<file path="src/rtl/monitor_verdict_collector.sv">
// Captures per-cycle monitor verdicts with a timestamp into a record FIFO and
// streams each record out as a header word followed by the active stream values.
module monitor_verdict_collector #(
  parameter int unsigned NUM_OUT = 3,
  parameter int unsigned DATA_W  = 64,
  parameter int unsigned TS_W    = 32,
  parameter int unsigned DEPTH   = 8
) (
  input  logic                      clk,
  input  logic                      rst,
  input  logic                      en,
  input  logic [NUM_OUT*DATA_W-1:0] out_value,
  input  logic [NUM_OUT-1:0]        out_aktv,
  output logic [DATA_W-1:0]         rec_data,
  output logic                      rec_valid,
  output logic                      rec_last,
  input  logic                      rec_ready,
  output logic                      overflow,
  output logic [15:0]               drop_count,
  output logic [$clog2(DEPTH):0]    fifo_level
);

  localparam int unsigned AW = $clog2(DEPTH);
  localparam int unsigned LW = AW + 1;
  localparam int unsigned IW = (NUM_OUT > 1) ? $clog2(NUM_OUT) : 1;
  localparam logic [LW-1:0] Full = LW'(DEPTH);

  typedef enum logic [1:0] {StIdle, StHead, StData} state_e;

  state_e state_q, state_d;

  logic [TS_W-1:0]           ts_q;
  logic [TS_W-1:0]           ts_mem   [DEPTH];
  logic [NUM_OUT-1:0]        mask_mem [DEPTH];
  logic [NUM_OUT*DATA_W-1:0] val_mem  [DEPTH];
  logic [AW-1:0]             wr_ptr_q, rd_ptr_q;
  logic [LW-1:0]             level_q;

  logic [TS_W-1:0]           sh_ts_q;
  logic [NUM_OUT-1:0]        sh_mask_q;
  logic [NUM_OUT*DATA_W-1:0] sh_vals_q;
  logic [IW-1:0]             idx_q;

  logic          push_req, push, pop, hs, is_last;
  logic [IW-1:0] first_idx, last_idx, next_idx;

  assign push_req   = en & (|out_aktv);
  assign pop        = (state_q == StIdle) && (level_q != '0);
  // A full FIFO still accepts when the head leaves on the same edge.
  assign push       = push_req && ((level_q != Full) || pop);
  assign hs         = rec_valid & rec_ready;
  assign is_last    = (idx_q == last_idx);
  assign fifo_level = level_q;

  always_ff @(posedge clk or negedge rst) begin
    if (!rst) begin
      ts_q       <= '0;
      wr_ptr_q   <= '0;
      rd_ptr_q   <= '0;
      level_q    <= '0;
      overflow   <= 1'b0;
      drop_count <= '0;
    end else begin
      if (en) ts_q <= ts_q + TS_W'(1);
      if (push) wr_ptr_q <= wr_ptr_q + AW'(1);
      if (pop) rd_ptr_q <= rd_ptr_q + AW'(1);
      if (push && !pop) begin
        level_q <= level_q + LW'(1);
      end else if (pop && !push) begin
        level_q <= level_q - LW'(1);
      end
      if (push_req && !push) begin
        overflow <= 1'b1;
        if (drop_count != 16'hFFFF) drop_count <= drop_count + 16'd1;
      end
    end
  end

  always_ff @(posedge clk) begin
    if (push) begin
      ts_mem[wr_ptr_q]   <= ts_q;
      mask_mem[wr_ptr_q] <= out_aktv;
      val_mem[wr_ptr_q]  <= out_value;
    end
  end

  always_ff @(posedge clk or negedge rst) begin
    if (!rst) begin
      sh_ts_q   <= '0;
      sh_mask_q <= '0;
      sh_vals_q <= '0;
      idx_q     <= '0;
    end else begin
      if (pop) begin
        sh_ts_q   <= ts_mem[rd_ptr_q];
        sh_mask_q <= mask_mem[rd_ptr_q];
        sh_vals_q <= val_mem[rd_ptr_q];
      end
      if (state_q == StHead && hs) begin
        idx_q <= first_idx;
      end else if (state_q == StData && hs && !is_last) begin
        idx_q <= next_idx;
      end
    end
  end

  // Lowest, highest and next-higher set bits of the held mask.
  always_comb begin
    first_idx = '0;
    last_idx  = '0;
    next_idx  = '0;
    for (int i = NUM_OUT - 1; i >= 0; i--) begin
      if (sh_mask_q[i]) first_idx = IW'(i);
      if (sh_mask_q[i] && (i > int'(idx_q))) next_idx = IW'(i);
    end
    for (int i = 0; i < NUM_OUT; i++) begin
      if (sh_mask_q[i]) last_idx = IW'(i);
    end
  end

  always_ff @(posedge clk or negedge rst) begin
    if (!rst) state_q <= StIdle;
    else      state_q <= state_d;
  end

  always_comb begin
    state_d = state_q;
    unique case (state_q)
      StIdle:  if (level_q != '0) state_d = StHead;
      StHead:  if (rec_ready) state_d = StData;
      StData:  if (rec_ready && is_last) state_d = StIdle;
      default: state_d = StIdle;
    endcase
  end

  always_comb begin
    rec_valid = 1'b0;
    rec_last  = 1'b0;
    rec_data  = '0;
    unique case (state_q)
      StHead: begin
        rec_valid                   = 1'b1;
        rec_data[DATA_W-1 -: TS_W]  = sh_ts_q;
        rec_data[NUM_OUT-1:0]       = sh_mask_q;
      end
      StData: begin
        rec_valid = 1'b1;
        rec_last  = is_last;
        rec_data  = sh_vals_q[idx_q*DATA_W +: DATA_W];
      end
      default: ;
    endcase
  end

endmodule

</file>
<file path="config.mk">
export PLATFORM = ihp-sg13g2
export DESIGN_NAME = monitor_verdict_collector
export DESIGN_NICKNAME = d
export VERILOG_FILES = /design/src/rtl/monitor_verdict_collector.sv
export SDC_FILE = /design/constraint.sdc
export NUM_CORES = 2
export LEC_CHECK = 0
export BUFFER_PORTS_ARGS = -buffer_cell sg13g2_buf_2
export CORE_UTILIZATION = 39
export DETAILED_ROUTE_END_ITERATION = 12
export HOLD_SLACK_MARGIN = 0.08
export PLACE_DENSITY_LB_ADDON = 0.15
export SETUP_SLACK_MARGIN = 0.02
export SYNTH_ARGS = -nofsm -noshare
export SYNTH_HDL_FRONTEND = slang
export SYNTH_SLANG_ARGS = --single-unit
</file>
<file path="constraint.sdc">
create_clock -name clk -period 3.54 [get_ports clk]
set_input_delay 0.354 -clock clk [delete_from_list [all_inputs] [get_ports clk]]
set_output_delay 0.354 -clock clk [all_outputs]
set_load 0.01 [all_outputs]
</file>
==> impl_metrics.tcl <==
set metrics [dict create \
    finalCritPeriodShare_pct 82.0 \
    die_h_um 705 \
    cts_setup_buffers 0 \
    clk_latency_ns 0.46 \
    core_mm2 0.445 \
    cts-root-buf "buf_16" \
    start_util_pct 39.3 \
    critPathLaunchType "flip-flop" \
    worstPathRequired_ns 3.19 \
    grt_max_degree 17 \
    power_frac_seq_pct 50.3 \
    hpwlAfterDp_mm 286 \
    peakVddDrop_mv 8.03 \
    hp-class "flip-flop to flip-flop" \
    setup.worst_path.start "idx_q[0]" \
    gp_congestion 0.476 \
    synthCells 6467 \
    drv_slew 0 \
    setup_tns_ns 0 \
    setup_violations 0 \
    io_pins 286 \
    rows 176 \
    portBuffers 285 \
    synth_top_area_share_pct 59.0 \
    violations "max-fanout violations" \
    final_nets 9382 \
    grt_use_total_pct 9.40 \
    taps 0 \
    fin_util_pct 46.9 \
    tightest_slew_ns 0.616 \
    drt-pass1-iter-count 5 \
    min_path_cells 1 \
    worst-path-stages 8 \
    cts.sinks 2106 \
    intPower_mw 77.0 \
    cp_cell_sequence "buf_1 -> buf_1 -> buf_1 -> buf_1 -> mux2_1 -> a22oi_1 -> nor2_1 -> buf_2" \
    yosys_register_bits 2106 \
    via_per_inst 5.99 \
    synth_top_cell_by_area "dfrbpq_1" \
    cp_num_buf_inv 5 \
    drc 0 \
    layout-drive-gt1-share_pct 8.79 \
    wire_per_inst_um 40.3 \
    p_clk_share_pct 22.6 \
    wl_metal2_mm 191 \
    cts.hold.buffers_added 194 \
    wl_mm 371 \
    syn-cell-area_mm2 0.175 \
    cts_buffer_depth 4 \
    cts_resized 0 \
    r2r_cells 8 \
    clk_pin_slew_ns 0.02 \
    cts_tree "built" \
    hold_viol_final 0 \
    dr_wl_metal3_mm 176 \
    critPathSlowestCell "dfrbpq_1" \
    power_density_mw_per_mm2 484 \
    crit_family "buffers and inverters" \
    cpPeakStageDelay_ns 0.32 \
    dieArea_mm2 0.497 \
    switching_share_pct 23.7 \
    rrSetupSlack_ns 1.05 \
    cpMostUsedCell "buf_1" \
    area_growth_pct 19.3 \
    antenna_found_initial 7 \
    min_period_ns 2.90 \
    max_slew_margin_pct 75.4 \
    dr_wl_metal4_mm 2.06 \
    status "finished, violations left" \
    cts_inserted_buffers 345 \
    criticalPathCategory "flip-flop to primary output" \
    endpoint_kind "primary output" \
    placed_cells 8642 \
    synth.avg_cell_area_um2 27.0 \
    synth_seq_area_share_pct 59.0 \
    ys_top_cells_by_area "dfrbpq_1 59%, mux2_1 20%, mux4_1 9.9%" \
    arrival_ns 2.55 \
    p_comb_share_pct 27.1 \
    grt_pass1_vias 62300 \
    critical_path_peak_fanout 8 \
    die_w_um 705 \
    rsz0062_at_grt "false" \
    grt_overflow 0 \
    final_area_mm2 0.209 \
    r2r-end "val_mem[5][188]" \
    drt_iter0_markers 2288 \
    clock-skew-final_ns 0.0172 \
    htree_levels 6 \
    p_sw_mw 23.9 \
    drv_fanout 1 \
    placed_cell_area_mm2 0.189 \
    grt_pass1_wl_mm 529 \
    p_leak_nw 16400 \
    num_vias 55100 \
    rr_startpoint "state_q[0]" \
    ys_warn_count 1 \
    final_cells 9208 \
    ant_nets 0 \
    crit_end "rec_data[17]" \
    cap_violations 0 \
    ys_types 34 \
    clock.fmax_mhz 344 \
]
## flip-flops by register name (all words and copies together), names as in the netlist
name        count
drop_count     16
fifo_level      4
idx_q           2
mask_mem       24
overflow        1
rd_ptr_q        3
sh_mask_q       3
sh_ts_q        32
sh_vals_q     192
state_q         2
ts_mem        256
ts_q           32
val_mem      1536
wr_ptr_q        3
## power groups by stage
stage               Clock [mW]  Sequential, mW  Combinational (mW)
global placement             0            50.9                27.2
finish                    22.8            50.8                27.3
floorplan                    0            49.2                20.3
global route              23.8            51.6                29.6
CTS                       22.9            50.9                27.7
detailed placement           0            51.1                27.4
## cell type report
cell class | instances | area (µm²)
Tie cell | 1816 | 13200
Clock buffer | 370 | 16800
Inverter | 14 | 76.2
Timing Repair Buffer | 1291 | 12400
Sequential cell | 2106 | 103000
Antenna cell | 2 | 10.9
Multi-Input combinational cell | 3609 | 63000
Fill cell | 24200 | 237000
## worst min path at each step
| stage | slack [ns] | end | from |
|---|---|---|---|
| 2_1_floorplan | 0.27 | sh_mask_q[0] | sh_mask_q[0] |
| 3_3_place_gp | 0.27 | ts_q[31] | ts_q[31] |
| 3_5_place_dp | 0.27 | ts_q[31] | ts_q[31] |
| 4_1_cts | 0.13 | mask_mem[4][2] | out_aktv[2] |
| 5_1_grt | 0.16 | mask_mem[4][2] | out_aktv[2] |
| 6_report | 0.27 | ts_q[31] | ts_q[31] |
## placed cells by master, fill, tap and decap left out, types with 2 or more instances in the layout
master and count:
o21ai_1 45, nand3_1 23, antennanp 2, xnor2_1 37, and3_1 3, nor2_1 279, mux2_1 1886, and4_1 6
nand4_1 15, buf_8 27, dfrbpq_1 2106, dlygate4sd3_1 194, buf_2 389, or3_1 4, buf_1 664, nand2b_1 5
nor2b_1 230, a21oi_1 456, nand3b_1 2, inv_1 14, a22oi_1 69, nor3_2 4, and2_1 9, tiehi 1816
nor3_1 6, nand2_1 54, buf_4 16, or2_1 2, mux4_1 454, buf_16 371, xor2_1 15
## cell families after synthesis
kind of cell	after synthesis	synth area share, %
AND/OR/NAND/NOR	646	3.09
buffers and inverters	751	4.99
XOR/XNOR	52	0.432
flip-flops	2106	59.0
multiplexers	2340	29.5
other	1	0.00415
AO/OA/AOI/OAI	571	3.03
## routing by layer
metal	track usage (%)	share of wire [%]
Metal2	21.4	52
Metal5	0.132	0.41
Metal3	16.4	47
Metal4	0.0164	0.55
## through the flow
step	hold WS, ns	setup WS [ns]	power [mW]
after CTS	0.132	0.512	102
after floorplan	0.273	2.05	69.5
after global routing	0.155	0.378	105
final	0.274	0.636	101
after detailed placement	0.268	0.817	78.5
after global placement	0.270	0.842	78.1
## synthesized netlist by cell type (all sizes together)
cell type  instances
mux2            1886
nor3              10
inv               14
xnor2             37
and3               3
or3                4
nor4               2
o21ai             45
tiehi              1
xor2              15
nand3b             2
mux4             454
nand2             54
a22oi             69
nand3             23
a21oi            456
or2                2
dfrbpq          2106
and4               6
nor2b            230
nand4             15
a21o               1
and2               9
buf              737
nor2             280
or4                1
nand2b             5
No activity file was read; power rests on OpenSTA's default activity.
